This design was run with modified .lib files in place of the original ASAP7 PDK's. Gate delays, capacitances and power were changed (see the excerpt below), so these are not the results of the original ASAP7. The PDK's .lef, .gds and wire RC files are unchanged.

--- src/rtl/servo_bank_ctrl.sv ---
// servo_bank_ctrl: N-channel hobby-servo controller.
// Key codes step channel angles up/down (with auto-repeat on a held key),
// a direct-load port writes clamped angles, and an integrated PWM generator
// drives one output per channel. The pulse width of each channel is latched
// only at the last cycle of a frame, so a frame never carries a mixed pulse.
module servo_bank_ctrl #(
    parameter int NUM_CH        = 4,
    parameter int ANGLE_W       = 8,
    parameter int ANGLE_MIN     = 10,
    parameter int ANGLE_MAX     = 170,
    parameter int ANGLE_INIT    = 90,
    parameter int STEP          = 5,
    parameter int CMD_BASE      = 6,
    parameter int REPEAT_CYC    = 5_000_000,
    parameter int PERIOD_CYC    = 1_000_000,
    parameter int PULSE_BASE    = 25_000,
    parameter int PULSE_PER_DEG = 556,
    localparam int CH_W         = (NUM_CH > 1) ? $clog2(NUM_CH) : 1
) (
    input  logic                      clk,
    input  logic                      rst_n,      // active-high synchronous reset
    input  logic [7:0]                key,
    input  logic                      set_valid,
    input  logic [CH_W-1:0]           set_ch,
    input  logic [ANGLE_W-1:0]        set_angle,
    output logic [NUM_CH-1:0]         pwm,
    output logic [NUM_CH*ANGLE_W-1:0] angle_o,
    output logic                      frame_start
);

    localparam int CNT_W = (PERIOD_CYC > 1) ? $clog2(PERIOD_CYC) : 1;
    localparam int REP_W = (REPEAT_CYC > 1) ? $clog2(REPEAT_CYC) : 1;
    localparam int AW1   = ANGLE_W + 1;

    localparam logic [CNT_W-1:0]   CNT_LAST = CNT_W'(PERIOD_CYC - 1);
    localparam logic [REP_W-1:0]   REP_LAST = REP_W'(REPEAT_CYC - 1);
    localparam logic [8:0]         KEY_LO   = 9'(CMD_BASE);
    localparam logic [8:0]         KEY_HI   = 9'(CMD_BASE + 2 * NUM_CH);
    localparam logic [ANGLE_W-1:0] A_MIN    = ANGLE_W'(ANGLE_MIN);
    localparam logic [ANGLE_W-1:0] A_MAX    = ANGLE_W'(ANGLE_MAX);
    localparam logic [ANGLE_W-1:0] A_INIT   = ANGLE_W'(ANGLE_INIT);
    localparam logic [ANGLE_W-1:0] A_STEP   = ANGLE_W'(STEP);
    localparam logic [AW1-1:0]     A_MAX_X  = AW1'(ANGLE_MAX);
    localparam logic [AW1-1:0]     A_STEP_X = AW1'(STEP);
    localparam logic [AW1-1:0]     A_FLOOR_X = AW1'(ANGLE_MIN + STEP);
    localparam logic [CNT_W-1:0]   CMP_INIT = CNT_W'(PULSE_BASE + ANGLE_INIT * PULSE_PER_DEG);

    logic [7:0]       key_q, key_d;
    logic [REP_W-1:0] rep_cnt_q, rep_cnt_d;
    logic [CNT_W-1:0] cnt_q, cnt_d;
    logic             frame_start_q, frame_start_d;
    logic             key_valid, key_new, rep_hit, key_event, frame_last;

    // Key decode and auto-repeat: an event on a fresh code or every REPEAT_CYC held cycles
    always_comb begin
        key_valid = ({1'b0, key} >= KEY_LO) && ({1'b0, key} < KEY_HI);
        key_new   = (key != key_q);
        rep_hit   = (rep_cnt_q == REP_LAST);
        key_event = key_valid && (key_new || rep_hit);
        key_d     = key;
        if (!key_valid || key_new || rep_hit) begin
            rep_cnt_d = '0;
        end else begin
            rep_cnt_d = rep_cnt_q + 1'b1;
        end
    end

    // Frame counter and the frame-start strobe, which lags the counter by one cycle
    always_comb begin
        frame_last    = (cnt_q == CNT_LAST);
        cnt_d         = frame_last ? '0 : cnt_q + 1'b1;
        frame_start_d = (cnt_q == '0);
    end

    // Shared state registers
    always_ff @(posedge clk) begin
        if (rst_n) begin
            key_q         <= '0;
            rep_cnt_q     <= '0;
            cnt_q         <= '0;
            frame_start_q <= 1'b0;
        end else begin
            key_q         <= key_d;
            rep_cnt_q     <= rep_cnt_d;
            cnt_q         <= cnt_d;
            frame_start_q <= frame_start_d;
        end
    end

    assign frame_start = frame_start_q;

    genvar gi;
    generate
        for (gi = 0; gi < NUM_CH; gi++) begin : g_ch
            localparam logic [7:0] KEY_INC = 8'(CMD_BASE + 2 * gi);
            localparam logic [7:0] KEY_DEC = 8'(CMD_BASE + 2 * gi + 1);

            logic [ANGLE_W-1:0] angle_q, angle_d, load_val;
            logic [AW1-1:0]     angle_x, inc_sum;
            logic [CNT_W-1:0]   cmp_q, cmp_d;
            logic               pwm_q, pwm_d;
            logic               load_hit;

            // Next angle: a direct load beats a key step on the same channel
            always_comb begin
                angle_x  = {1'b0, angle_q};
                inc_sum  = angle_x + A_STEP_X;
                load_hit = set_valid && (set_ch == CH_W'(gi));
                if (set_angle < A_MIN) begin
                    load_val = A_MIN;
                end else if (set_angle > A_MAX) begin
                    load_val = A_MAX;
                end else begin
                    load_val = set_angle;
                end
                angle_d = angle_q;
                if (load_hit) begin
                    angle_d = load_val;
                end else if (key_event && (key == KEY_INC)) begin
                    angle_d = (inc_sum > A_MAX_X) ? A_MAX : inc_sum[ANGLE_W-1:0];
                end else if (key_event && (key == KEY_DEC)) begin
                    angle_d = (angle_x < A_FLOOR_X) ? A_MIN : angle_q - A_STEP;
                end
            end

            // Compare value only moves at the frame's last cycle; pwm is the registered compare
            always_comb begin
                cmp_d = frame_last ? CNT_W'(PULSE_BASE + 32'(angle_q) * PULSE_PER_DEG) : cmp_q;
                pwm_d = (cnt_q < cmp_q);
            end

            // Per-channel state registers
            always_ff @(posedge clk) begin
                if (rst_n) begin
                    angle_q <= A_INIT;
                    cmp_q   <= CMP_INIT;
                    pwm_q   <= 1'b0;
                end else begin
                    angle_q <= angle_d;
                    cmp_q   <= cmp_d;
                    pwm_q   <= pwm_d;
                end
            end

            assign pwm[gi]                          = pwm_q;
            assign angle_o[gi*ANGLE_W +: ANGLE_W]   = angle_q;
        end
    endgenerate

endmodule

--- config.mk ---
export PLATFORM = asap7
export DESIGN_NAME = servo_bank_ctrl
export DESIGN_NICKNAME = d
export VERILOG_FILES = /design/src/rtl/servo_bank_ctrl.sv
export SDC_FILE = /design/constraint.sdc
export NUM_CORES = 1
export LEC_CHECK = 0
export BUFFER_PORTS_ARGS = -buffer_cell BUFx2_ASAP7_75t_R
export CORE_MARGIN = 1
export CORE_UTILIZATION = 55
export CORNER = TC
export DETAILED_ROUTE_END_ITERATION = 10
export PLACE_DENSITY = 0.76
export REMOVE_ABC_BUFFERS = 1
export SETUP_SLACK_MARGIN = 2.0
export SKIP_LAST_GASP = 1
export SLEW_MARGIN = 20
export SYNTH_ARGS = -nofsm -noshare
export SYNTH_HDL_FRONTEND = slang
export SYNTH_SLANG_ARGS = --single-unit
export TC_NLDM_LIB_FILES = /design/modified/asap7sc7p5t_AO_RVT_TT_nldm_211120.lib /design/modified/asap7sc7p5t_INVBUF_RVT_TT_nldm_220122.lib /design/modified/asap7sc7p5t_OA_RVT_TT_nldm_211120.lib /design/modified/asap7sc7p5t_SIMPLE_RVT_TT_nldm_211120.lib /design/modified/asap7sc7p5t_SEQ_RVT_TT_nldm_220123.lib
--- constraint.sdc ---
# times in ps, capacitances in fF
create_clock -name clk -period 955 [get_ports clk]
set_clock_uncertainty 5 [all_clocks]
set_input_delay 95.5 -clock clk [delete_from_list [all_inputs] [get_ports clk]]
set_output_delay 95.5 -clock clk [all_outputs]
set_load 2 [all_outputs]
--- asap7_excerpts/config.mk ---
# Excerpt of asap7/config.mk
# A value set with ?= is a default, which the design's own settings replace.
export DONT_USE_CELLS          = *x1p*_ASAP7* *xp*_ASAP7*
export DONT_USE_CELLS          += SDF* ICG*
export MIN_ROUTING_LAYER       ?= M2
export MIN_CLK_ROUTING_LAYER   ?= M4
export MAX_ROUTING_LAYER       ?= M7
--- asap7_excerpts/tech.lef ---
# Excerpt of asap7/lef/asap7_tech_1x_201209.lef
LAYER M2
  TYPE ROUTING ;
  DIRECTION HORIZONTAL ;
  WIDTH 0.018 ;
  PITCH 0.045 0.036 ;
END M2
LAYER M3
  TYPE ROUTING ;
  DIRECTION VERTICAL ;
  PITCH 0.036 ;
  WIDTH 0.018 ;
END M3
LAYER M4
  TYPE ROUTING ;
  DIRECTION HORIZONTAL ;
  PITCH 0.048 ;
  WIDTH 0.024 ;
END M4
LAYER M5
  TYPE ROUTING ;
  DIRECTION VERTICAL ;
  PITCH 0.048 ;
  WIDTH 0.024 ;
END M5
LAYER M6
  TYPE ROUTING ;
  DIRECTION HORIZONTAL ;
  PITCH 0.064 ;
  WIDTH 0.032 ;
END M6
LAYER M7
  TYPE ROUTING ;
  DIRECTION VERTICAL ;
  PITCH 0.064 ;
  WIDTH 0.032 ;
  TYPE ROUTING ;
  DIRECTION VERTICAL ;
END M7
# Excerpt of asap7/lef/asap7sc7p5t_28_R_1x_220121a.lef
SITE asap7sc7p5t
  CLASS CORE ;
  SIZE 0.054 BY 0.270 ;
END asap7sc7p5t
--- asap7_excerpts/setRC.tcl ---
# Excerpt of asap7/setRC.tcl
# Resistance in kohm and capacitance in fF, per um of wire. Final timing uses extracted values instead.
set_layer_rc -layer M2 -resistance 4.62311E-02 -capacitance 1.84542E-01
set_layer_rc -layer M3 -resistance 3.63251E-02 -capacitance 1.53955E-01
set_layer_rc -layer M4 -resistance 2.03083E-02 -capacitance 1.89434E-01
set_layer_rc -layer M5 -resistance 1.93005E-02 -capacitance 1.71593E-01
set_layer_rc -layer M6 -resistance 1.18619E-02 -capacitance 1.76146E-01
set_layer_rc -layer M7 -resistance 1.25311E-02 -capacitance 1.47030E-01
set_wire_rc -signal -resistance 3.23151E-02 -capacitance 1.73323E-01
set_wire_rc -clock -resistance 5.13971E-02 -capacitance 1.44549E-01
--- asap7_excerpts/modified/cells.lib ---
/* modified .lib: these are not the original PDK's values */
/* Excerpt of the modified library that the flow read. It holds, for a selection of cell families,
   the type with the most instances after synthesis of run 1. Some cells of the worst setup path
   after synthesis of run 1 are included. Some of that path's arcs have their delay table, with only
   the index points near the path's slews and loads. Where several tables fit an arc's edges, the
   slowest sets its delay; tables that set no delay on this path are left out. Further tables are
   examples, with their first few index points only. Units and nominal conditions, the same in each
   file, are given once. Other cells, attributes and tables are omitted. */
/* /design/modified/asap7sc7p5t_AO_RVT_TT_nldm_211120.lib (modified) */
library (asap7sc7p5t_AO_RVT_TT_nldm_211120) {
  delay_model : table_lookup;
  capacitive_load_unit (1,ff);
  leakage_power_unit : "1pW";
  time_unit : "1ps";
  voltage_unit : "1V";
  input_threshold_pct_fall : 50;
  input_threshold_pct_rise : 50;
  nom_voltage : 0.7;
  output_threshold_pct_fall : 50;
  output_threshold_pct_rise : 50;
  slew_lower_threshold_pct_fall : 10;
  slew_lower_threshold_pct_rise : 10;
  slew_upper_threshold_pct_fall : 90;
  slew_upper_threshold_pct_rise : 90;
  lu_table_template (delay_template_7x7_x1) {
    variable_1 : input_net_transition;
    variable_2 : total_output_net_capacitance;
  }
  cell (AO21x1_ASAP7_75t_R) {
    area : 0.08748;
    leakage_power () {
      value : 112.84;
    }
    pin (Y) {
      direction : output;
      function : "(A1 * A2) + (B)";
      max_capacitance : 46.08;
    }
    pin (A1) {
      direction : input;
      capacitance : 0.394778;
    }
    pin (A2) {
      direction : input;
      capacitance : 0.404714;
    }
    pin (B) {
      direction : input;
      capacitance : 0.405223;
    }
  }
  cell (AO221x1_ASAP7_75t_R) {
    area : 0.1458;
    pin (Y) {
      direction : output;
      function : "(A1 * A2) + (B1 * B2) + (C)";
      max_capacitance : 46.08;
      timing () {
        related_pin : "C";
        timing_sense : positive_unate;
        timing_type : combinational;
        when : "(A1 * !A2 * B1 * !B2)";
        cell_fall (delay_template_7x7_x1) {
          index_1 ("10, 20");
          index_2 ("1.44, 2.88");
          values ( \
            "40.6661, 47.7515", \
            "43.6098, 50.6841" \
          );
        }
      }
    }
    pin (A1) {
      direction : input;
      capacitance : 0.335056;
    }
    pin (A2) {
      direction : input;
      capacitance : 0.3107;
    }
    pin (B1) {
      direction : input;
      capacitance : 0.367664;
    }
    pin (B2) {
      direction : input;
      capacitance : 0.344317;
    }
    pin (C) {
      direction : input;
      capacitance : 0.341977;
    }
  }
}
/* /design/modified/asap7sc7p5t_INVBUF_RVT_TT_nldm_220122.lib (modified) */
library (asap7sc7p5t_INVBUF_RVT_TT_nldm_211120) {
  lu_table_template (delay_template_7x7_x1) {
    variable_1 : input_net_transition;
    variable_2 : total_output_net_capacitance;
  }
  power_lut_template (power_template_7x7_x1) {
    variable_1 : input_transition_time;
    variable_2 : total_output_net_capacitance;
  }
  cell (BUFx2_ASAP7_75t_R) {
    area : 0.0729;
    leakage_power () {
      value : 223.739;
    }
    pin (Y) {
      direction : output;
      function : "A";
      max_capacitance : 92.16;
      timing () {
        related_pin : "A";
        timing_sense : positive_unate;
        timing_type : combinational;
        cell_rise (delay_template_7x7_x1) {
          index_1 ("5, 10, 20");
          index_2 ("1.44, 2.88");
          values ( \
            "26.9084, 32.1767", \
            "29.733, 34.8906", \
            "34.8661, 40.0586" \
          );
        }
      }
      internal_power () {
        related_pin : "A";
        rise_power (power_template_7x7_x1) {
          index_1 ("5, 10");
          index_2 ("1.44, 2.88, 5.76");
          values ( \
            "0.269379, 0.282261, 0.293894", \
            "0.263729, 0.275542, 0.288715" \
          );
        }
      }
    }
    pin (A) {
      direction : input;
      capacitance : 0.384681;
    }
  }
  cell (INVx1_ASAP7_75t_R) {
    area : 0.04374;
    leakage_power () {
      value : 86.97;
    }
    pin (Y) {
      direction : output;
      function : "!A";
      max_capacitance : 46.08;
      timing () {
        related_pin : "A";
        timing_sense : negative_unate;
        timing_type : combinational;
        cell_fall (delay_template_7x7_x1) {
          index_1 ("20, 40, 80, 160");
          index_2 ("0.72, 1.44");
          values ( \
            "11.1167, 14.7117", \
            "14.5959, 19.6049", \
            "19.0933, 26.0897", \
            "24.7704, 34.3628" \
          );
        }
      }
    }
    pin (A) {
      direction : input;
      capacitance : 0.669522;
    }
  }
}
/* /design/modified/asap7sc7p5t_OA_RVT_TT_nldm_211120.lib (modified) */
library (asap7sc7p5t_OA_RVT_TT_nldm_211120) {
  lu_table_template (delay_template_7x7_x1) {
    variable_1 : input_net_transition;
    variable_2 : total_output_net_capacitance;
  }
  cell (OA211x2_ASAP7_75t_R) {
    area : 0.11664;
    leakage_power () {
      value : 232.916;
    }
    pin (Y) {
      direction : output;
      function : "(A1 * B * C) + (A2 * B * C)";
      max_capacitance : 92.16;
    }
    pin (A1) {
      direction : input;
      capacitance : 0.375831;
    }
    pin (A2) {
      direction : input;
      capacitance : 0.398019;
    }
    pin (B) {
      direction : input;
      capacitance : 0.303235;
    }
    pin (C) {
      direction : input;
      capacitance : 0.31143;
    }
  }
  cell (OA21x2_ASAP7_75t_R) {
    area : 0.10206;
    pin (Y) {
      direction : output;
      function : "(A1 * B) + (A2 * B)";
      max_capacitance : 92.16;
      timing () {
        related_pin : "A2";
        timing_sense : positive_unate;
        timing_type : combinational;
        cell_rise (delay_template_7x7_x1) {
          index_1 ("10, 20");
          index_2 ("1.44, 2.88");
          values ( \
            "24.1548, 28.196", \
            "27.5896, 31.6678" \
          );
        }
      }
    }
    pin (A1) {
      direction : input;
      capacitance : 0.427107;
    }
    pin (A2) {
      direction : input;
      capacitance : 0.450366;
    }
    pin (B) {
      direction : input;
      capacitance : 0.440944;
    }
  }
}
/* /design/modified/asap7sc7p5t_SIMPLE_RVT_TT_nldm_211120.lib (modified) */
library (asap7sc7p5t_SIMPLE_RVT_TT_nldm_211120) {
  lu_table_template (delay_template_7x7_x1) {
    variable_1 : input_net_transition;
    variable_2 : total_output_net_capacitance;
  }
  power_lut_template (power_template_7x7_x1) {
    variable_1 : input_transition_time;
    variable_2 : total_output_net_capacitance;
  }
  cell (AND2x2_ASAP7_75t_R) {
    area : 0.08748;
    leakage_power () {
      value : 224.679;
    }
    pin (Y) {
      direction : output;
      function : "(A * B)";
      max_capacitance : 92.16;
      timing () {
        related_pin : "A";
        timing_sense : positive_unate;
        timing_type : combinational;
        cell_rise (delay_template_7x7_x1) {
          index_1 ("5, 10");
          index_2 ("1.44, 2.88, 5.76");
          values ( \
            "27.6665, 32.7681, 41.6318", \
            "29.391, 34.4773, 43.3751" \
          );
        }
      }
    }
    pin (A) {
      direction : input;
      capacitance : 0.468826;
    }
    pin (B) {
      direction : input;
      capacitance : 0.510532;
    }
  }
  cell (FAx1_ASAP7_75t_R) {
    area : 0.20412;
    leakage_power () {
      value : 186.726;
    }
    pin (CON) {
      direction : output;
      function : "(!A * !B) + (!A * !CI) + (!B * !CI)";
      max_capacitance : 46.08;
    }
    pin (SN) {
      direction : output;
      function : "(A * B * !CI) + (A * !B * CI) + (!A * B * CI) + (!A * !B * !CI)";
      max_capacitance : 46.08;
      timing () {
        related_pin : "B";
        timing_sense : non_unate;
        timing_type : combinational;
        cell_fall (delay_template_7x7_x1) {
          index_1 ("20, 40, 80, 160");
          index_2 ("0.72, 1.44, 2.88");
          values ( \
            "41.9743, 56.2059, 83.7003", \
            "48.3102, 62.3355, 89.8461", \
            "59.3901, 74.9543, 103.664", \
            "74.6322, 93.2179, 126.326" \
          );
        }
      }
    }
    pin (A) {
      direction : input;
      capacitance : 1.58946;
    }
    pin (B) {
      direction : input;
      capacitance : 1.73714;
    }
    pin (CI) {
      direction : input;
      capacitance : 1.30018;
    }
  }
  cell (NAND2x1_ASAP7_75t_R) {
    area : 0.08748;
    leakage_power () {
      value : 164.224;
    }
    pin (Y) {
      direction : output;
      function : "(!A) + (!B)";
      max_capacitance : 46.08;
      timing () {
        related_pin : "A";
        timing_sense : negative_unate;
        timing_type : combinational;
        cell_rise (delay_template_7x7_x1) {
          index_1 ("20, 40, 80");
          index_2 ("0.72, 1.44");
          values ( \
            "15.4357, 18.3794", \
            "20.9049, 24.8139", \
            "28.6074, 34.1505" \
          );
        }
      }
    }
    pin (A) {
      direction : input;
      capacitance : 0.861459;
    }
    pin (B) {
      direction : input;
      capacitance : 0.861588;
    }
  }
  cell (NOR2x1_ASAP7_75t_R) {
    area : 0.08748;
    leakage_power () {
      value : 151.816;
    }
    pin (Y) {
      direction : output;
      function : "(!A * !B)";
      max_capacitance : 46.08;
      timing () {
        related_pin : "B";
        timing_sense : negative_unate;
        timing_type : combinational;
        cell_rise (delay_template_7x7_x1) {
          index_1 ("10, 20");
          index_2 ("1.44, 2.88");
          values ( \
            "21.1308, 30.4982", \
            "26.2698, 35.8942" \
          );
        }
      }
    }
    pin (A) {
      direction : input;
      capacitance : 0.821115;
    }
    pin (B) {
      direction : input;
      capacitance : 0.834088;
    }
  }
  cell (OR3x1_ASAP7_75t_R) {
    area : 0.08748;
    leakage_power () {
      value : 104.714;
    }
    pin (Y) {
      direction : output;
      function : "(A) + (B) + (C)";
      max_capacitance : 46.08;
      timing () {
        related_pin : "A";
        timing_sense : positive_unate;
        timing_type : combinational;
        cell_rise (delay_template_7x7_x1) {
          index_1 ("5, 10, 20");
          index_2 ("0.72, 1.44");
          values ( \
            "14.236, 17.5105", \
            "16.029, 19.2973", \
            "19.1053, 22.3815" \
          );
        }
      }
    }
    pin (A) {
      direction : input;
      capacitance : 0.419971;
    }
    pin (B) {
      direction : input;
      capacitance : 0.392674;
    }
    pin (C) {
      direction : input;
      capacitance : 0.392877;
    }
  }
  cell (XNOR2x2_ASAP7_75t_R) {
    area : 0.16038;
    leakage_power () {
      value : 333.517;
    }
    pin (Y) {
      direction : output;
      function : "(A * B) + (!A * !B)";
      max_capacitance : 92.16;
      internal_power () {
        related_pin : "B";
        when : "!A";
        rise_power (power_template_7x7_x1) {
          index_1 ("5, 10, 20");
          index_2 ("1.44, 2.88");
          values ( \
            "0.886341, 0.900527", \
            "0.879175, 0.892773", \
            "0.868623, 0.882221" \
          );
        }
      }
    }
    pin (A) {
      direction : input;
      capacitance : 0.84621;
    }
    pin (B) {
      direction : input;
      capacitance : 0.818103;
    }
  }
  cell (XOR2x2_ASAP7_75t_R) {
    area : 0.16038;
    pin (Y) {
      direction : output;
      function : "(A * !B) + (!A * B)";
      max_capacitance : 92.16;
      timing () {
        related_pin : "A";
        timing_sense : positive_unate;
        timing_type : combinational;
        when : "!B";
        cell_fall (delay_template_7x7_x1) {
          index_1 ("40, 80");
          index_2 ("1.44, 2.88");
          values ( \
            "61.9001, 67.9006", \
            "78.4958, 84.7877" \
          );
        }
      }
    }
    pin (A) {
      direction : input;
      capacitance : 0.801128;
    }
    pin (B) {
      direction : input;
      capacitance : 0.845667;
    }
  }
}
/* /design/modified/asap7sc7p5t_SEQ_RVT_TT_nldm_220123.lib (modified) */
library (asap7sc7p5t_SEQ_RVT_TT_nldm_220123) {
  lu_table_template (delay_template_7x7) {
    variable_1 : input_net_transition;
    variable_2 : total_output_net_capacitance;
  }
  power_lut_template (passive_power_template_7x1) {
    variable_1 : input_transition_time;
  }
  cell (DFFHQNx1_ASAP7_75t_R) {
    area : 0.2916;
    leakage_power () {
      value : 298.658;
    }
    pin (QN) {
      direction : output;
      function : "IQN";
      max_capacitance : 46.08;
      timing () {
        related_pin : "CLK";
        timing_sense : non_unate;
        timing_type : rising_edge;
        cell_rise (delay_template_7x7) {
          index_1 ("5, 10");
          index_2 ("5.76, 11.52");
          values ( \
            "90.5231, 119.83", \
            "92.6697, 121.977" \
          );
        }
      }
    }
    pin (CLK) {
      direction : input;
      capacitance : 0.375041;
      internal_power () {
        when : "(!D * !QN)";
        fall_power (passive_power_template_7x1) {
          index_1 ("5, 10, 20");
          values ( \
            "0.987, 0.981097, 0.97095" \
          );
        }
      }
    }
    pin (D) {
      direction : input;
      capacitance : 0.441469;
    }
    ff (IQN,IQNN) {
      clocked_on : "CLK";
      next_state : "!D";
    }
  }
}
The following results are with the modified .lib, not the original.
# Cells and area after synthesis of run 1, for the excerpt's cell types
synth_cell_usage:
  columns: ["cell", "count", "total_area_um2"]
  rows:
  - ["BUFx2", 174, 12.685]
  - ["DFFHQNx1", 152, 44.323]
  - ["INVx1", 148, 6.474]
  - ["XNOR2x2", 140, 22.453]
  - ["NAND2x1", 131, 11.460]
  - ["AO21x1", 117, 10.235]
  - ["AND2x2", 109, 9.535]
  - ["NOR2x1", 84, 7.348]
  - ["OA211x2", 79, 9.215]
  - ["OR3x1", 79, 6.911]
  - ["XOR2x2", 64, 10.264]
  - ["OA21x2", 59, 6.022]
  - ["AO221x1", 39, 5.686]
  - ["FAx1", 31, 6.328]
  - ["other types (31)", 488, 57.839]
  - ["all cells", 1894, 226.777]

# Worst setup path after synthesis of run 1, arc by arc
# No wires, ideal clock.
synth_launch:
  path_kind: "register to register"
  launch_clock_arrival_ps: 0.0
synth_path_arcs:
  columns: ["cell", "pins", "edges", "input_slew_ps", "output_load_fF", "cell_delay_ps"]
  rows:
  - ["DFFHQNx1", "CLK to QN", "rise to rise", 0.0, 8.33, 101.5]
  - ["FAx1", "B to SN", "rise to fall", 101.8, 2.54, 102.8]
  - ["XOR2x2", "A to Y", "fall to fall", 68.9, 1.74, 75.2]
  - ["FAx1", "B to CON", "fall to rise", 24.0, 1.51, 33.5]
  - ["INVx1", "A to Y", "rise to fall", 48.3, 0.76, 15.8]
  - ["OA211x2", "C to Y", "fall to fall", 17.6, 0.34, 42.0]
  - ["AO221x1", "C to Y", "fall to fall", 13.0, 1.53, 42.0]
  - ["AOI211x1", "C to Y", "fall to rise", 21.0, 1.51, 25.4]
  - ["OA31x2", "A1 to Y", "rise to rise", 36.7, 0.84, 39.6]
  - ["OA21x2", "A2 to Y", "rise to rise", 12.4, 0.84, 23.3]
  - ["XNOR2x2", "A to Y", "rise to fall", 13.7, 1.46, 60.8]
  - ["OA211x2", "B to Y", "fall to fall", 20.1, 1.56, 44.5]
  - ["NOR2x1", "B to Y", "fall to rise", 17.6, 1.74, 27.0]
  - ["FAx1", "B to SN", "rise to fall", 35.3, 0.83, 49.0]
  - ["NAND2x1", "A to Y", "fall to rise", 33.7, 0.39, 17.6]
  - ["AO21x1", "A1 to Y", "rise to rise", 17.4, 0.38, 21.3]
  - ["BUFx2", "A to Y", "rise to rise", 10.0, 0.44, 26.1]
synth_capture:
  arrival_ps: 747.4
  required_ps: 925.1
  setup_slack_ps: 177.7

The following results are with the modified .lib, not the original.
==> flow_summary.ini, run 1 <==
[logic_synthesis]
postSynthCellCount = 1894
syn_area_um2 = 226.8
seq_area_frac_synth_pct = 19.54
ys.warnings.count = 1
yosysUniqueCellTypes = 45
avgSynthCellArea_um2 = 0.1197
synth-seq-cells = 152

[worst_setup_path]
critPathMaxFanout = 21
regToRegEndpoint = g_ch[1].cmp_q[16]
cpPeakStageDelay_ps = 144
crit_top_cell = AO32x1
regToRegSetupSlack_ps = 127
cp_cell_sequence = XOR2x1 > XOR2x2 > AND2x2 > FAx1 > INVx1 > AO32x1 > NOR2x1 > OA21x2 > OR3x1 > AO32x1 > AND4x1 > OR5x1
rr_worst_depth = 12
r2r_start = g_ch[1].angle_q[2]
worstSetupPathType = reg -> reg
path_buf_inv = 1
critPathRequiredTime_ps = 1073
worstPathArrival_ps = 946
path_delay_family = simple AND/OR/NAND/NOR gates
cp_slowest_cell = DFFHQNx1
critPathCaptureType = flop
startpoint_type = flop

[cells_and_area]
drive_gt1_share_pct = 37.17
diodes = 0
final_cell_mix = 152 x DFFHQNx1, 147 x INVx1, 140 x XNOR2x2
syn_to_final_growth_pct = 0.9260
layout_commonest_cell = DFFHQNx1
stdcell_area_um2 = 228.9
fin_nets = 1855

[clocking]
clock_latency_ps = 132
clock-root-buffer = BUFx4
clk_pin_slew_worst_paths_ps = 27
clock_sinks = 152
cts_tree = built
cts_max_level = 4
cts_buffers = 17
clk_path_buf_depth = 2

[place]
post_dp_cell_area_um2 = 223.4
placement.setup.worst_slack_ps = 134.7
io_buffers = 57
place.gp.congestion = 0.5748
dp_hpwl_um = 3435

[global_routing]
grt_pass1_wl_um = 7258
grt_max_degree = 59
grtUsageTotal_pct = 10.84
grt_pass1_vias = 14830
overflow = 0

[floorplan]
die_h_um = 22.31
num_rows = 74
initial_core_util_pct = 56.05
ios = 58
die_area_um2 = 497.5
core_um2 = 404.6
dieWidth_um = 22.31

[sta]
layout_min_cycle_time_ps = 828.0
tightestPinTransition_ps = 227.8
fin_setup_tns_ps = 0
clock.fmax_ghz = 1.208
finalSetupViolCount = 0
timing.final.hold_violations = 0
rsz0062_at_grt = false
relSlewSlack_pct = 28.80
setup_ws_ps = 127.0
hold_ws_ps = 8.253
slew_viol_final = 0
fin_crit_sh_pct = 86.70

[worst_hold_path]
worstHoldPathType = in -> reg
min_from = key[3]
hold_path_depth = 2
worstHoldEndpoint = key_q[3]

[pwr]
p_per_area_nw_per_um2 = 4460
irDropWorstVdd_mv = 1.652
p_leak_uw = 0.2942

[detailed_routing]
dr.pass1.iters = 4
wl_um = 4577
drtIter0Drc = 386
vias_per_cell = 8.368
antenna_left = 0
drc_errors = 0
wl_per_cell_um = 2.330
via_count = 16440

[run_status]
outcome = complete, no violations

[job]
drv_cap = 0
cells in the mapped netlist, drive strengths merged:
library cell	count	share of area (%)
AND2	109	4.2
AND3	100	3.9
AND4	22	1.0
AND5	18	0.93
AO21	117	4.5
AO211	4	0.41
AO22	21	1.2
AO221	39	2.5
AO222	1	0.077
AO31	5	0.51
AO32	24	1.2
AOI21	23	1.2
AOI211	10	0.77
AOI22	14	0.90
AOI221	4	0.36
BUF	186	6.2
DFFHQN	152	20
FA	31	2.8
INV	148	2.9
MAJ	28	1.6
NAND2	131	5.1
NAND3	7	0.50
NOR2	84	3.2
NOR3	12	0.85
OA21	59	2.7
OA211	79	4.1
OA22	10	0.64
OA221	1	0.10
OA222	4	0.31
OA31	7	0.68
OA33	2	0.13
OAI21	40	2.1
OAI22	10	0.64
OR2	52	2.0
OR3	79	3.0
OR4	39	1.8
OR5	9	0.46
XNOR2	146	10
XOR2	67	4.8
per-layer routing:
metal  up-vias  global-route usage, %  routed length (um)
M1        6318                      -                   -
M2        9107                  25.58                1738
M3         947                  23.45                2386
M4          63                  1.537                 396
M5           0                  1.579                  55
M6           0                      0                   0
M7           -                      0                   0
worst max path at each step:
| stage | start | end | slack (ps) | cells after the start |
|---|---|---|---|---|
| after floorplan | g_ch[2].angle_q[3] | g_ch[2].cmp_q[16] | 155 | 15 |
| after global placement | g_ch[1].angle_q[2] | g_ch[1].cmp_q[16] | 159 | 12 |
| after detailed placement | g_ch[1].angle_q[2] | g_ch[1].cmp_q[16] | 135 | 12 |
| after CTS | g_ch[1].angle_q[2] | g_ch[1].cmp_q[16] | 128 | 12 |
| after global routing | g_ch[2].angle_q[1] | g_ch[2].cmp_q[16] | 96 | 15 |
| final | g_ch[1].angle_q[2] | g_ch[1].cmp_q[16] | 127 | 12 |
registers in the layout, summed over array words and instances, names as in the netlist:
name / count
cnt_q: 20
frame_start: 1
g_ch.angle_q: 32
g_ch.cmp_q: 64
g_ch.pwm_q: 4
key_q: 8
rep_cnt_q: 23
logic make-up (layout without fill, tap and decap cells):
family          count (synthesis)  in the layout  share of synthesized area [%]
compound gates                474            474                          24.96
xor+xnor                      213            213                          15.12
fa+ha+maj                      59             59                          4.410
buf+inv                       334            256                          9.065
flops                         152            152                          19.54
simple gates                  662            662                          26.89
metrics by stage:
step | util (%) | instances | power [uW]
6_report | 56.57 | 1964 | 1021
4_1_cts | 56.57 | 1964 | 1020
2_1_floorplan | - | 1708 | 770.4
3_3_place_gp | 55.21 | 1928 | 806.4
5_1_grt | 56.57 | 1964 | 1042
3_5_place_dp | 55.21 | 1928 | 810.0
power by group:
group | leakage [uW] | internal, uW | total (uW) | switching (uW)
Sequential | 0.0432 | 328 | 337 | 9.25
Clock | 0.0124 | 149 | 223 | 74.2
Combinational | 0.239 | 315 | 461 | 145
Total | 0.294 | 791 | 1020 | 229
what timing repair did:
action,in CTS,in global routing
gates resized for setup,0,0
endpoints found under the hold margin,4,0
setup buffers,0,0
hold buffers,4,0
layout make-up:
type                       count  area (um^2)
fill                        2037        175.7
multi-input combinational   1408        161.9
sequential                   152        44.32
timing repair buffer          76        6.634
inverter                     148        6.488
tap                          148        4.316
clock buffer                  19        4.010
clock inverter                13        1.210
(Power assumes the default switching activity.)
==> run 2, diff against run 1 <==
--- a/config.mk
+++ b/config.mk
@@ -6,12 +6,13 @@
 export NUM_CORES = 1
 export LEC_CHECK = 0
 export BUFFER_PORTS_ARGS = -buffer_cell BUFx2_ASAP7_75t_R
+export CELL_PAD_IN_SITES_DETAIL_PLACEMENT = 1
+export CELL_PAD_IN_SITES_GLOBAL_PLACEMENT = 2
 export CORE_MARGIN = 1
-export CORE_UTILIZATION = 55
+export CORE_UTILIZATION = 42
 export CORNER = TC
 export DETAILED_ROUTE_END_ITERATION = 10
-export PLACE_DENSITY = 0.76
-export REMOVE_ABC_BUFFERS = 1
+export PLACE_DENSITY = 0.86
 export SETUP_SLACK_MARGIN = 2.0
 export SKIP_LAST_GASP = 1
 export SLEW_MARGIN = 20
The following results are with the modified .lib, not the original.
==> flow_summary.ini, run 2 (same netlist as run 1, synthesis figures left out) <==
[place]
dp_hpwl_um = 3903
io_buffers = 57
placement.setup.worst_slack_ps = 132.7
place.gp.congestion = 0.5518
dp.cells = 1953

[detailed_routing]
m2_length_um = 2075
wl_m3_um = 2658
via_count = 16310
vias_per_cell = 8.220
wl_per_cell_um = 2.564
drtIter0Drc = 408
drc_errors = 0
dr.pass1.iters = 4
wl_m4_um = 290
antenna_left = 0
wl_um = 5087

[sta]
layout_min_cycle_time_ps = 829.5
rsz0062_at_grt = false
fin_crit_sh_pct = 86.86
tightestPinTransition_ps = 221.2
slew_viol_final = 0
relSlewSlack_pct = 30.88
timing.final.hold_violations = 0
finalSetupViolCount = 0
setup_ws_ps = 125.5
fin_setup_tns_ps = 0
clock.fmax_ghz = 1.206

[worst_setup_path]
worstPathArrival_ps = 933
critPathRequiredTime_ps = 1059
startpoint_type = flop
worstSetupPathType = reg -> reg
critPathMaxFanout = 21
critPathCaptureType = flop

[global_routing]
grtUsageTotal_pct = 9.574
use_m2_pct = 22.14
top_usage_layer = M2
grt_max_degree = 58
overflow = 0
grt_use_m4_pct = 1.894
grt_pass1_vias = 15540
grt_pass1_wl_um = 7981
use_m3_pct = 20.61

[clocking]
ctsHoldBuffers = 0
clock-root-buffer = BUFx8
cts_max_level = 4
cts_setup_buffers = 0
cts_tree = built
clk_pin_slew_worst_paths_ps = 20
cts_buffers = 17
clk_path_buf_depth = 2
clock_latency_ps = 119
clock_sinks = 152
cts_resized = 0

[cells_and_area]
nFillCells = 3365
layout_commonest_cell = DFFHQNx1
fin_nets = 1854
diodes = 0
final_cell_mix = 152 x DFFHQNx1, 147 x INVx1, 140 x XNOR2x2
reg_top3 = g_ch.cmp_q: 64 flops, g_ch.angle_q: 32 flops, rep_cnt_q: 23 flops
syn_to_final_growth_pct = 2.122
largest_reg_flops = 64
final_cells = 1984
largest-register = g_ch.cmp_q
drive_gt1_share_pct = 37.10
fin_util_pct = 43.56

[job]
drv_cap = 0

[pwr]
irDropWorstVdd_mv = 1.795
p_per_area_nw_per_um2 = 4768
p_leak_uw = 0.3009

[run_status]
outcome = complete, no violations

[floorplan]
initial_core_util_pct = 42.65
num_rows = 85
die_area_um2 = 636.9
ios = 58
core_um2 = 531.7
die_h_um = 25.24
dieWidth_um = 25.24

[logic_synthesis]
synth.net_count = 1946

[worst_hold_path]
worstHoldPathType = in -> reg
[run 2: cell types whose count changed in the layout (fill, tap and decap cells not counted), sizes merged]
cell / delta
INV: -5
BUF: +3
[run 2: path summary, 6_finish.rpt]
| path | startpoint | end | cells past startpoint | slack [ps] |
|---|---|---|---|---|
| hold / removal | key[6] | key_q[6] | 2 | 11 |
| setup reg to reg | g_ch[1].angle_q[2] | g_ch[1].cmp_q[16] | 12 | 125 |
| hold reg to reg | g_ch[0].cmp_q[13] | g_ch[0].cmp_q[13] | 1 | 61 |
| setup / recovery | g_ch[1].angle_q[2] | g_ch[1].cmp_q[16] | 12 | 125 |
[run 2: routing by layer]
metal	part of all wire [%]	vias up
M1	-	6320
M2	41	9381
M3	52	554
M4	5.7	54
M5	1.2	0
M6	0	0
M7	0	-
[run 2: area by class of cell]
class	count	area [um^2]	area share (%)
sequential	152	44.32	19.14
timing repair buffer	75	6.780	2.927
clock inverter	8	0.6124	0.2644
multi-input combinational	1408	161.9	69.91
inverter	148	6.488	2.802
clock buffer	23	6.532	2.820
tap	170	4.957	2.141
[run 2: critical path, stage by stage (launching register included)]
cell	delay, ps
DFFHQNx1	145
XOR2x1	88
XOR2x2	83
AND2x2	39
FAx1	123
INVx1	53
AO32x1	51
NOR2x1	34
OA21x2	29
OR3x1	28
AO32x1	55
AND4x1	40
OR5x1	43
[run 2: power by group]
part | leakage (uW) | switching [uW] | internal, uW
Sequential | 0.0432 | 9.16 | 329
Combinational | 0.240 | 147 | 316
Clock | 0.0179 | 75.9 | 228
[run 2: stage by stage]
step	power, uW	hold slack [ps]	cell area (um^2)
after floorplan	785.7	55.79	226.8
after global placement	809.8	59.18	224.4
after detailed placement	814.3	62.07	224.4
after CTS	1107	4.148	231.6
after global routing	1129	3.422	231.6
final	1104	11.08	231.6
==> run 3, diff against run 2 <==
==> constraint.sdc (replaced) <==
# times in ps, capacitances in fF
create_clock -name clk -period 955 [get_ports clk]
set_clock_uncertainty 5 [all_clocks]
set_input_delay 47.75 -clock clk [delete_from_list [all_inputs] [get_ports clk]]
set_output_delay 47.75 -clock clk [all_outputs]
set_load 2 [all_outputs]
The following results are with the modified .lib, not the original.
==> flow_summary.ini, run 3 (same netlist as run 1, synthesis figures left out) <==
[run_status]
outcome = complete, no violations

[clocking]
clk_pin_slew_worst_paths_ps = 21
cts_resized = 0
clock_sinks = 152
cts_tree = built
cts_max_level = 4
clock_latency_ps = 120
cts_buffers = 17
clk_path_buf_depth = 2
clock-root-buffer = BUFx8
cts_setup_buffers = 0

[global_routing]
overflow = 0
grtUsageTotal_pct = 9.687
grt_pass1_vias = 15550
grt_pass1_wl_um = 8057
grt_max_degree = 59

[detailed_routing]
wl_um = 5139
wl_m3_um = 2681
vias_per_cell = 8.205
antenna_left = 0
drc_errors = 0
via_count = 16460
wl_m4_um = 300
wl_per_cell_um = 2.562
drtIter0Drc = 407
dr.pass1.iters = 4
m2_length_um = 2095

[logic_synthesis]
synth.net_count = 1946

[cells_and_area]
fin_util_pct = 43.77
final_cell_mix = 152 x DFFHQNx1, 147 x INVx1, 140 x XNOR2x2
largest-register = g_ch.cmp_q
largest_reg_flops = 64
layout_commonest_cell = DFFHQNx1
diodes = 0
drive_gt1_share_pct = 37.85
nFillCells = 3354
multi_input_area_um2 = 161.9
fin_nets = 1875
reg_top3 = g_ch.cmp_q: 64 flops, g_ch.angle_q: 32 flops, rep_cnt_q: 23 flops
regArea_um2 = 44.32
syn_to_final_growth_pct = 2.623

[worst_setup_path]
critPathMaxFanout = 20
path_buf_inv = 0
rr_worst_depth = 13
critPathCaptureType = flop
regToRegSetupSlack_ps = 128
critPathRequiredTime_ps = 1049
regToRegEndpoint = g_ch[2].cmp_q[16]
crit_end = g_ch[2].cmp_q[16]
startpoint_type = flop
cp_cell_sequence = XOR2x2 > XOR2x2 > AND2x2 > FAx1 > NOR2x1 > NAND2x1 > OA211x2 > XNOR2x2 > OA211x2 > NOR2x1 > FAx1 > NAND2x1 > AO21x1
worstPathArrival_ps = 922
r2r_start = g_ch[2].angle_q[6]
cp-startpoint = g_ch[2].angle_q[6]
path_delay_family = XOR/XNOR gates
cp.depth = 13
cp_slowest_cell = DFFHQNx1
worstSetupPathType = reg -> reg
cpPeakStageDelay_ps = 133

[sta]
clock.fmax_ghz = 1.209
timing.final.hold_violations = 0
layout_min_cycle_time_ps = 827.3
rsz0062_at_grt = false
finalSetupViolCount = 0
tightestPinTransition_ps = 222.7
fin_setup_tns_ps = 0
slew_viol_final = 0
relSlewSlack_pct = 30.39
fin_crit_sh_pct = 86.62

[place]
dp_hpwl_um = 3894
io_buffers = 57
place.gp.congestion = 0.5540

[floorplan]
ios = 58
core_um2 = 531.7
die_h_um = 25.24
initial_core_util_pct = 42.65
die_area_um2 = 636.9
num_rows = 85
dieWidth_um = 25.24

[job]
drv_cap = 0

[pwr]
p_per_area_nw_per_um2 = 4676
irDropWorstVdd_mv = 1.595
p_leak_uw = 0.3022
finalPower_uw = 1088

[worst_hold_path]
worstHoldPathType = in -> reg
## run 3: changes by cell type in the layout (fill, tap and decap cells not counted)
cell	previous run	this run
INVx5	1	2
INVx3	1	4
BUFx2	59	79
BUFx16f	19	17
## run 3: worst reg2reg max path: stages (launching register included)
cell and delay, ps:
DFFHQNx1 133, XOR2x2 98, XOR2x2 73, AND2x2 42
FAx1 101, NOR2x1 59, NAND2x1 24, OA211x2 36
XNOR2x2 65, OA211x2 49, NOR2x1 28, FAx1 52
NAND2x1 19, AO21x1 23
## run 3: worst min-delay path by stage
stage / cells after the start / to / start / slack (ps)
3_3_place_gp: 1 / g_ch[1].cmp_q[13] / g_ch[1].cmp_q[13] / 60
4_1_cts: 4 / g_ch[2].angle_q[0] / set_ch[0] / 5
3_5_place_dp: 1 / g_ch[0].cmp_q[13] / g_ch[0].cmp_q[13] / 61
6_report: 4 / g_ch[2].angle_q[0] / set_ch[0] / 12
2_1_floorplan: 1 / key_q[4] / key[4] / 55
5_1_grt: 4 / g_ch[2].angle_q[0] / set_ch[0] / 7
## run 3: metrics by stage
stage	cells	worst slack [ps]	instance area [um^2]	hold WS, ps
floorplan	1894	177.7	226.8	54.57
global placement	1953	155.9	224.4	59.93
detailed placement	1953	135.7	224.4	60.82
CTS	2006	129.6	232.7	4.710
global route	2006	95.82	232.7	7.400
finish	2006	127.7	232.7	12.23
## run 3: area by class of cell
class / instances / area share, %
multi-input cells: 1408 / 69.57
flip-flops and latches: 152 / 19.05
repair buffers: 96 / 3.571
inverters: 148 / 2.788
clock buffers: 20 / 2.500
well taps: 170 / 2.130
clock inverters: 12 / 0.4010
## run 3: report_power, final
group	switching, uW	internal (uW)	total, uW
logic	147	317	465
registers	9.00	328	337
clock network	78.3	208	286
## run 3: repair_timing
action,4_1_cts,5_1_grt
endpoints found under the hold margin,14,0
hold buffers,21,0
setup endpoints to repair,0,0
## run 3: routing by layer
metal | vias to the layer above | GRT usage [%] | part of all wire [%]
M7 | - | 0 | 0
M6 | 0 | 0 | 0
M5 | 0 | 1.496 | 1.2
M4 | 63 | 1.858 | 5.8
M3 | 603 | 20.80 | 52
M2 | 9431 | 22.46 | 41
M1 | 6363 | - | -
